**src/rtl/UART_pkg.sv**
```systemverilog
// Shared types and defaults for the UART transmit arbiter.
// Optional build macro used by the arbiter: UART_TX_FAIRNESS_EN.
package UART_pkg;

    typedef enum logic [1:0] {
        IDLE      = 2'd0,
        START     = 2'd1,
        WAIT_DONE = 2'd2
    } tx_arb_fsm_e;

    typedef enum logic [1:0] {
        SRC_NONE = 2'b00,
        SRC_CTRL = 2'b01,
        SRC_CPU  = 2'b10
    } tx_src_e;

    localparam int DEFAULT_TIMEOUT_CYCLES = 65535;

endpackage

```
**src/rtl/tx_arb_timer.sv**
```systemverilog
// Saturating cycle counter that watches for a missing transmitter completion.
// The expired flag stays high while the count sits at LIMIT.
module tx_arb_timer #(
    parameter int LIMIT = 16,
    parameter int CW    = $clog2(LIMIT + 1)
) (
    input  logic clk_i,
    input  logic rst_i,
    input  logic clear,
    input  logic enable,
    output logic expired
);

    localparam logic [CW-1:0] LIMIT_C = CW'(LIMIT);

    logic [CW-1:0] count;

    always_ff @(posedge clk_i or posedge rst_i) begin
        if (rst_i) begin
            count <= '0;
        end else if (clear) begin
            count <= '0;
        end else if (enable && (count != LIMIT_C)) begin
            count <= count + 1'b1;
        end
    end

    assign expired = (count == LIMIT_C);

endmodule

```
**src/rtl/uart_tx_arbiter.sv**
```systemverilog
// Shares one UART transmitter between the main controller and the CPU TX FIFO.
// Define UART_TX_FAIRNESS_EN to force a CPU slot after MAX_CTRL_BURST controller grants.
module uart_tx_arbiter
    import UART_pkg::*;
#(
    parameter int DATA_WIDTH     = 8,
    parameter int TIMEOUT_CYCLES = DEFAULT_TIMEOUT_CYCLES,
    parameter int MAX_CTRL_BURST = 4
) (
    input  logic                  clk_i,
    input  logic                  rst_i,
    input  logic                  ctrl_req_i,
    input  logic [DATA_WIDTH-1:0] ctrl_data_i,
    output logic                  ctrl_gnt_o,
    input  logic                  fifo_empty_i,
    input  logic [DATA_WIDTH-1:0] fifo_data_i,
    output logic                  fifo_read_o,
    input  logic                  cfg_mode_i,
    output logic                  tx_start_o,
    output logic [DATA_WIDTH-1:0] tx_data_o,
    input  logic                  tx_done_i,
    output logic                  busy_o,
    output logic [1:0]            active_src_o,
    output logic                  timeout_o
);

    localparam logic [1:0] ST_IDLE      = IDLE;
    localparam logic [1:0] ST_START     = START;
    localparam logic [1:0] ST_WAIT_DONE = WAIT_DONE;

    logic [1:0] state;
    logic [1:0] state_nxt;
    logic       in_idle;
    logic       ctrl_elig;
    logic       cpu_elig;
    logic       force_cpu;
    logic       grant_ctrl;
    logic       grant_cpu;
    logic       timer_expired;
    logic       xfer_end;

    // Grants are combinational strobes, so hold them off while reset is applied.
    assign in_idle   = (state == ST_IDLE) && !rst_i;
    assign ctrl_elig = ctrl_req_i;
    assign cpu_elig  = !fifo_empty_i && !cfg_mode_i;

`ifdef UART_TX_FAIRNESS_EN
    localparam int BW = $clog2(MAX_CTRL_BURST + 1);

    logic [BW-1:0] burst_cnt;

    assign force_cpu = (burst_cnt == BW'(MAX_CTRL_BURST));

    // Only controller wins that actually starved the CPU count toward a forced slot.
    always_ff @(posedge clk_i or posedge rst_i) begin
        if (rst_i) begin
            burst_cnt <= '0;
        end else if (state == ST_IDLE) begin
            if (grant_cpu || !cpu_elig) begin
                burst_cnt <= '0;
            end else if (grant_ctrl) begin
                burst_cnt <= burst_cnt + 1'b1;
            end
        end
    end
`else
    logic unused_burst;

    assign force_cpu    = 1'b0;
    assign unused_burst = (MAX_CTRL_BURST > 0);
`endif

    assign grant_ctrl = in_idle && ctrl_elig && !(force_cpu && cpu_elig);
    assign grant_cpu  = in_idle && cpu_elig && (!ctrl_elig || force_cpu);
    assign xfer_end   = (state == ST_WAIT_DONE) && (tx_done_i || timer_expired);

    tx_arb_timer #(
        .LIMIT (TIMEOUT_CYCLES)
    ) u_timer (
        .clk_i   (clk_i),
        .rst_i   (rst_i),
        .clear   (state != ST_WAIT_DONE),
        .enable  (state == ST_WAIT_DONE),
        .expired (timer_expired)
    );

    always_comb begin
        state_nxt = state;
        case (state)
            ST_IDLE:      if (grant_ctrl || grant_cpu) state_nxt = ST_START;
            ST_START:     state_nxt = ST_WAIT_DONE;
            ST_WAIT_DONE: if (tx_done_i || timer_expired) state_nxt = ST_IDLE;
            default:      state_nxt = ST_IDLE;
        endcase
    end

    always_ff @(posedge clk_i or posedge rst_i) begin
        if (rst_i) begin
            state        <= ST_IDLE;
            tx_data_o    <= '0;
            active_src_o <= SRC_NONE;
        end else begin
            state <= state_nxt;
            if (grant_ctrl) begin
                tx_data_o    <= ctrl_data_i;
                active_src_o <= SRC_CTRL;
            end else if (grant_cpu) begin
                tx_data_o    <= fifo_data_i;
                active_src_o <= SRC_CPU;
            end else if (xfer_end) begin
                active_src_o <= SRC_NONE;
            end
        end
    end

    assign ctrl_gnt_o  = grant_ctrl;
    assign fifo_read_o = grant_cpu;
    assign tx_start_o  = (state == ST_START);
    assign busy_o      = (state != ST_IDLE);
    // A completion arriving on the expiry cycle takes precedence over the abort.
    assign timeout_o   = (state == ST_WAIT_DONE) && timer_expired && !tx_done_i;

endmodule
```
**config.mk**
```make
export PLATFORM = asap7
export DESIGN_NAME = uart_tx_arbiter
export DESIGN_NICKNAME = d
export VERILOG_FILES = /design/src/rtl/UART_pkg.sv /design/src/rtl/tx_arb_timer.sv /design/src/rtl/uart_tx_arbiter.sv
export SDC_FILE = /design/constraint.sdc
export NUM_CORES = 1
export LEC_CHECK = 0
export ABC_CLOCK_PERIOD_IN_PS = 489
export BUFFER_PORTS_ARGS = -buffer_cell BUFx2_ASAP7_75t_R
export CELL_PAD_IN_SITES_DETAIL_PLACEMENT = 0
export CELL_PAD_IN_SITES_GLOBAL_PLACEMENT = 1
export CORE_ASPECT_RATIO = 0.7
export CORE_MARGIN = 1.2
export CORE_UTILIZATION = 45
export CORNER = BC
export DETAILED_ROUTE_END_ITERATION = 10
export PLACE_DENSITY = 0.84
export SLEW_MARGIN = 10
export SYNTH_ARGS = -nofsm -noshare
export SYNTH_HDL_FRONTEND = slang
export SYNTH_SLANG_ARGS = --single-unit
```
**constraint.sdc**
```tcl
# times in ps, capacitances in fF
create_clock -name clk_i -period 489 [get_ports clk_i]
set_input_delay 48.9 -clock clk_i [delete_from_list [all_inputs] [get_ports clk_i]]
set_output_delay 48.9 -clock clk_i [all_outputs]
set_load 3 [all_outputs]
```
* Word-level counts from Yosys, hierarchy flattened
Index checks and enable logic that the tools add are counted.
** Operators by class
- Add/subtract/negate cells :: 1
- $mul :: 0
- Divide/modulo/power cells :: 0
- Magnitude comparators :: 0
- Equal/unequal tests :: 7
- Shift-type cells :: 0
- Multiplexer cells :: 10
- Bitwise operators :: 0
- Reduce and logical (&&, ||, !) cells :: 22
** Operators by type and width (number)
- $mux 16 :: 2
- $add 16x1->16 const B :: 1
- $eq 16x16->1 const B :: 1
- $mux 8 :: 2
- $ne 16x16->1 const B :: 1
- $mux 2 :: 5
- $logic_and 1x1->1 :: 9
- $pmux 2 s3 :: 1
- $reduce_bool 2->1 :: 3
- $logic_not 1->1 :: 5
- $ne 2x2->1 const B :: 2
- $reduce_bool 3->1 :: 1
- $eq 2x1->1 const B :: 1
- $eq 2x2->1 const B :: 1
- $logic_not 2->1 :: 1
- $logic_or 1x1->1 :: 2
- $ne 2x1->1 const B :: 1
- $reduce_and 2->1 :: 1
** Storage, ports and cells
- Register bits :: 28
- Latch bits :: 0
- Bits in writable memories :: 0
- Memory bits (read-only) :: 0
- Input bits :: 22
- Logic and storage cells :: 44
- Memories :: 0

* Longest topological paths before layout
Gate-level depths: netlist (run 1).
- Depth after elaboration :: 7
- Mapped depth :: 6
- Depth with buffers taken out :: 6

* Cells and area by module
A second synthesis (run 1) with hierarchy kept.
** Second synthesis, totals
- Cell total of the unflattened synthesis :: 137
- Area, all modules :: 21.476 um2
** By module, submodules not included
- tx_arb_timer :: times used 1, cells each 80, area an instance 12.583 um2
- uart_tx_arbiter :: times used 1, cells each 57, area an instance 8.894 um2

* Worst setup path before layout (run 1)
OpenSTA, ideal clock, no wires.
- Path kind :: register to output
- Start point :: register u_timer.count[1]
- End point :: output port timeout_o
- Data arrival time :: 175.3 ps
- Required time :: 440.1 ps
- Slack :: 264.8 ps
- Cell stages (with the launch flop) :: 6
- Path buffers :: 1
- Cells stage by stage :: DFFASRHQNx1 -> OR4x1 -> BUFx6f -> OR4x2 -> OR3x1 -> INVx1
** Between the ends
- Word-level cells in the longest chain between the ends :: 3
** Ends and longest elaborated chain
- start, declared :: RTL line tx_arb_timer.sv:16 : logic [CW-1:0] count;
- start signal, assigned :: RTL line tx_arb_timer.sv:24 : count <= count + 1'b1;
- $eq 16x16->1 :: RTL line tx_arb_timer.sv:28 : assign expired = (count == LIMIT_C);
- $logic_and 1x1->1 (2 in a row) :: RTL line uart_tx_arbiter.sv:121 : assign timeout_o = (state == ST_WAIT_DONE) && timer_expired && !tx_done_i;
- end, declared :: RTL line uart_tx_arbiter.sv:24 : output logic timeout_o
No other way between the ends.

* Worst setup path in the final report (run 1)
Same ends and word-level chain as after synthesis.

==> results of run 1 <==
state kept, by name, indices dropped and copies added, names as in the netlist:
name           count
tx_data_o          8
u_timer.count     16
active_src_o       2
state              2
cell type report:
class	instances	share of cell area, %
inverter	23	3.82
multi-input combinational	104	38.4
tie	28	4.40
clock buffer	4	1.41
tap	42	4.40
timing repair buffer	36	9.42
sequential	28	38.1
power groups by stage:
stage	clock network (mW)	logic, mW	registers (mW)
after CTS	0.0444	0.0818	0.0844
after floorplan	0	0.0589	0.0858
after global routing	0.0467	0.0856	0.0849
after global placement	0	0.0810	0.0862
final	0.0438	0.0814	0.0843
after detailed placement	0	0.0816	0.0864
synth_stat cells, drive strengths merged, types with 6 or more instances:
library cell,instances
AND3,7
AND4,8
AO21,7
AO221,8
DFFASRHQN,28
INV,23
NAND2,7
NOR2,8
OA21,10
OA211,6
OR2,6
OR3,10
OR4,8
routing by layer:
| layer | GRT usage [%] | vias up |
|---|---|---|
| M1 | - | 674 |
| M3 | 12.0 | 124 |
| M6 | 0 | 0 |
| M2 | 14.4 | 974 |
| M7 | 0 | - |
| M5 | 2.37 | 0 |
| M4 | 2.46 | 31 |
per-stage QoR:
step / power [mW] / instances / utilization [%] / setup WS, ps / cell area, sq um
final: 0.210 / 265 / 57.9 / 191 / 27.8
after global routing: 0.217 / 265 / 57.9 / 181 / 27.8
after CTS: 0.211 / 265 / 57.9 / 190 / 27.8
after detailed placement: 0.168 / 261 / 57.1 / 227 / 27.5
after global placement: 0.167 / 261 / 57.1 / 231 / 27.5
after floorplan: 0.145 / 188 / - / 265 / 24.1
worst min path at each step:
stage	slack (ps)	end	cells after the start	from
2_1_floorplan	42	u_timer.count[15]	1	u_timer.count[15]
3_3_place_gp	45	u_timer.count[15]	1	u_timer.count[15]
3_5_place_dp	46	u_timer.count[15]	1	u_timer.count[15]
4_1_cts	20	tx_data_o[5]	2	ctrl_data_i[5]
5_1_grt	18	tx_data_o[5]	2	ctrl_data_i[5]
6_report	20	tx_data_o[5]	2	ctrl_data_i[5]
kinds of logic (layout without fill, tap and decap cells):
| kind of cell | after synthesis | in the layout | share of synthesized area [%] |
|---|---|---|---|
| other | 1 | 28 | 0.191 |
| buffers and inverters | 28 | 63 | 6.75 |
| AOI/OAI and AO/OA | 39 | 39 | 19.4 |
| DFF | 28 | 28 | 46.3 |
| and+or+nand+nor | 65 | 65 | 27.4 |
==> impl_metrics.ini, run 1 <==
[worst_setup_path]
reg2regPathDepth = 4
cp_top_family = simple AND/OR/NAND/NOR gates
crit_arrival_ps = 249
crit_fanout = 11
r2r_slack_ps = 264
path_cells = OR4x1 -> OR4x2 -> OR3x1 -> INVx1 -> BUFx2
required_ps = 440
reg2reg_from = u_timer.count[1]
cp.depth = 5
crit_start = u_timer.count[1]
reg2reg_to = u_timer.count[14]
crit_path_end_kind = output pin
crit_path_start_kind = flop
cp_slowest_stage_delay_ps = 59
criticalPathCategory = reg -> out
setup.worst_path.end = timeout_o
critPathBufInv = 2
critPathSlowestCell = DFFASRHQNx1

[floorplan]
dieArea_sq_um = 91.4
io_pins = 37
start_util_pct = 47.6
fp.dieW_um = 10.9
die_h_um = 8.37
std_cell_rows = 21
core_area_sq_um = 48.1

[timing]
fin_skew_ps = 4.23
fin_hold_ws_ps = 20.3
setup_viol = 0
finalCritPeriodShare_pct = 61.0
slew_violations = 0
worstMarginPinSlew_ps = 111
period_minus_slack_ps = 298
rsz0062_at_grt = no
timing.final.hold_violations = 0
setup_tns_ps = 0
max-slew-margin-rel_pct = 65.2
fmax_mhz = 3360

[cts]
insertion_delay_ps = 39
clockBufferDepth = 2
cts_root_buf = BUFx2
cts_resized = 0
postCtsSetupBuffers = 0
cts_tree = done
clkTransAtPathRegs_ps = 35
cts_sinks = 28
ctsHoldBuffers = 0
h-tree-depth = 1
numCtsBuffers = 3

[global_routing]
grt_pass1_wl_um = 763
grt_usage_pct = 6.36
grt_overflow_total = 0
grt_pass1_vias = 1672
grt_max_degree = 38

[yosys]
synth_top_area_share_pct = 46.3
seq_area_frac_synth_pct = 46.3
yosysWarnings = 1
synth_cells = 161
synth_area_sq_um = 22.9
synthTopCellsByArea = DFFASRHQNx1 (46%), AO221x1 (5.1%), OA21x2 (4.5%), OR3x1 (3.8%), INVx1 (3.6%)
synthArstFlopShare_pct = 100
yosysTopAreaCell = DFFASRHQNx1
ys_types = 25
syn_avg_cell_area_sq_um = 0.142
synth-main-ff-cell = DFFASRHQNx1
ys_ff_latch = 28

[detailed_routing]
m4_length_um = 45
wl_m2_um = 183
drt-total-wl_um = 478
wl_m3_um = 216
drc = 0
wire_per_inst_um = 1.80
route.vias.total = 1803
drt_first_pass_iters = 4
drt_iter0_markers = 48
antenna_left = 0
avgViaCountPerCell = 6.80
highest_layer = M5

[layout]
nFillCells = 275
layout_commonest_cell = BUFx2
seq_area_sq_um = 10.6
multiInputGateArea_sq_um = 10.7
layout-drive-gt1-share_pct = 31.8
nNetsFinal = 246
syn_to_final_growth_pct = 21.6
final_cell_mix = BUFx2 (39), DFFASRHQNx1 (28), TIEHIx1 (28)
diodes = 0

[pwr]
p_seq_share_pct = 40.2
pwr-share-comb_pct = 38.9
p_per_area_nw_per_um2 = 7520
power.internal_uw = 132
p_sw_share_pct = 36.9
max-vdd-ir-drop_mv = 2.40
pwr-share-clk_pct = 20.9
p_switching_uw = 77.3
p_leak_nw = 11.9

[placement]
io_buffers = 36
gp_congestion = 0.552
hpwl_um = 358

[flow_run]
maxCapViolations = 0

[run_status]
status = finished clean

[min_path]
min_path_type = in -> reg
No activity file was read; power rests on OpenSTA's default activity.
==> run 2, diff against run 1 <==
ABC_CLOCK_PERIOD_IN_PS = 270   (was 489)
CORE_UTILIZATION = 39   (was 45)
PLACE_DENSITY = 0.78   (was 0.84)
clock period = 270 ps   (was 489 ps; I/O delays follow)
==> run 2 against run 1 <==
Against the previous run:
- clock skew is 1.2 ps higher
- sequential cell count stayed put
- core utilization is 6.5 points lower
- clock-buffer cell count is 1 lower
- wire length is 7.7% lower
- largest cell class unchanged
- largest power group unchanged
==> impl_metrics.ini, run 2 (synthesis gave the netlist of run 1 again) <==
[worst_setup_path]
cp_slowest_stage_delay_ps = 61
r2r_slack_ps = 52
crit_path_start_kind = flop
crit_fanout = 6
crit_path_end_kind = output pin
reg2reg_from = u_timer.count[1]
critPathSlowestCell = DFFASRHQNx1
reg2reg_to = u_timer.count[14]
criticalPathCategory = reg -> out
reg2regPathDepth = 5
crit_arrival_ps = 234
path_cells = OR4x1 -> OR4x2 -> OR3x1 -> INVx1 -> BUFx2
required_ps = 243

[timing]
slew_violations = 0
setup_tns_ps = 0
setup_viol = 0
fmax_mhz = 3830
max-slew-margin-rel_pct = 76.2
fin_skew_ps = 5.39
timing.final.hold_violations = 0
setup_ws_ps = 9.07
worstMarginPinSlew_ps = 76.2
finalCritPeriodShare_pct = 96.6
period_minus_slack_ps = 261
rsz0062_at_grt = no

[min_path]
hold_end = tx_data_o[0]
hold_start = ctrl_data_i[0]
min_path_cells = 3
min_path_type = in -> reg

[layout]
layout-drive-gt1-share_pct = 35.9
largest_reg_flops = 16
largestRegisters = u_timer.count (16), tx_data_o (8)
final_core_utilization_pct = 51.4
diodes = 0
syn_to_final_growth_pct = 26.5
nNetsFinal = 260
final_cells = 283
top_register = u_timer.count
final_cell_mix = BUFx2 (46), DFFASRHQNx1 (28), TIEHIx1 (28)
layout_commonest_cell = BUFx2

[global_routing]
grt_usage_pct = 5.14
grt_pass1_vias = 1515
grt_max_degree = 37
grt_pass1_wl_um = 690
grt_overflow_total = 0

[run_status]
status = finished clean

[floorplan]
std_cell_rows = 23
fp.dieW_um = 11.6
core_area_sq_um = 56.3
io_pins = 37
start_util_pct = 40.7
die_h_um = 8.81
dieArea_sq_um = 102

[detailed_routing]
drt-total-wl_um = 441
drc = 0
antenna_left = 0
wire_per_inst_um = 1.56
route.vias.total = 1801
drt_iter0_markers = 46
drt_first_pass_iters = 4
avgViaCountPerCell = 6.36

[placement]
hpwl_um = 328
io_buffers = 36
dp_cells = 267
preCtsSetupSlack_ps = 54.5
gp_congestion = 0.546

[pwr]
p_total_uw = 366
p_per_area_nw_per_um2 = 12600
max-vdd-ir-drop_mv = 5.55
p_leak_nw = 13.1

[flow_run]
maxCapViolations = 0

[cts]
h-tree-depth = 1
cts_tree = done
cts_sinks = 28
numCtsBuffers = 3
insertion_delay_ps = 40
clkTransAtPathRegs_ps = 36
clockBufferDepth = 2
cts_root_buf = BUFx2
cts_resized = 0
-- run 2: changes by cell type in the layout (fill, tap and decap cells not counted) --
cell,previous run,this run
BUFx3,0,7
BUFx8,1,0
BUFx2,39,46
INVx3,0,1
-- run 2: timing repair --
action / in CTS / in global routing
setup buffers: 0 / 5
endpoints found under the setup margin: 0 / 1
hold endpoints to repair: 7 / 0
hold buffers: 7 / 0
-- run 2: final cells by class --
| type | count | area [sq um] |
|---|---|---|
| repair buffers | 50 | 3.75 |
| clock buffers | 3 | 0.219 |
| flip-flops and latches | 28 | 10.6 |
| well taps | 46 | 1.34 |
| clock inverters | 1 | 0.0729 |
| fillers | 325 | 27.4 |
| inverters | 23 | 1.06 |
| tie cells | 28 | 1.22 |
| multi-input cells | 104 | 10.7 |
-- run 2: how the worst max path moves through the flow --
stage,from,endpoint,cells after the start
floorplan,u_timer.count[1],timeout_o,5
global placement,u_timer.count[12],timeout_o,5
detailed placement,u_timer.count[12],timeout_o,5
CTS,u_timer.count[12],timeout_o,5
global route,u_timer.count[9],timeout_o,5
finish,u_timer.count[9],timeout_o,5
-- run 2: metrics by stage --
step / cell area, sq um / hold slack [ps]
after CTS: 28.5 / 7.31
after global routing: 29.0 / 5.16
final: 29.0 / 8.44
after detailed placement: 27.7 / 43.5
after global placement: 27.7 / 43.5
after floorplan: 24.1 / 31.9
-- run 2: routing by layer --
layer	vias up	part of all wire (%)	GRT usage [%]	wire length, um
M1	702	-	-	-
M3	127	42	8.54	185
M2	939	41	12.6	180
M5	0	7.0	2.40	31
M7	-	0	0	0
M6	0	0	0	0
M4	33	10	1.90	45
-- run 2: critical path: cells and delay by family (launching register included) --
family	cells	cell delay, ps
buffers and inverters	2	22
and+or+nand+nor	3	109
DFF	1	61
-- run 2: report_power, final --
part / total, mW / switching (mW) / internal [mW]
logic: 0.149 / 0.0816 / 0.0673
registers: 0.152 / 0.0103 / 0.142
clock network: 0.0643 / 0.0468 / 0.0175
total: 0.366 / 0.139 / 0.227
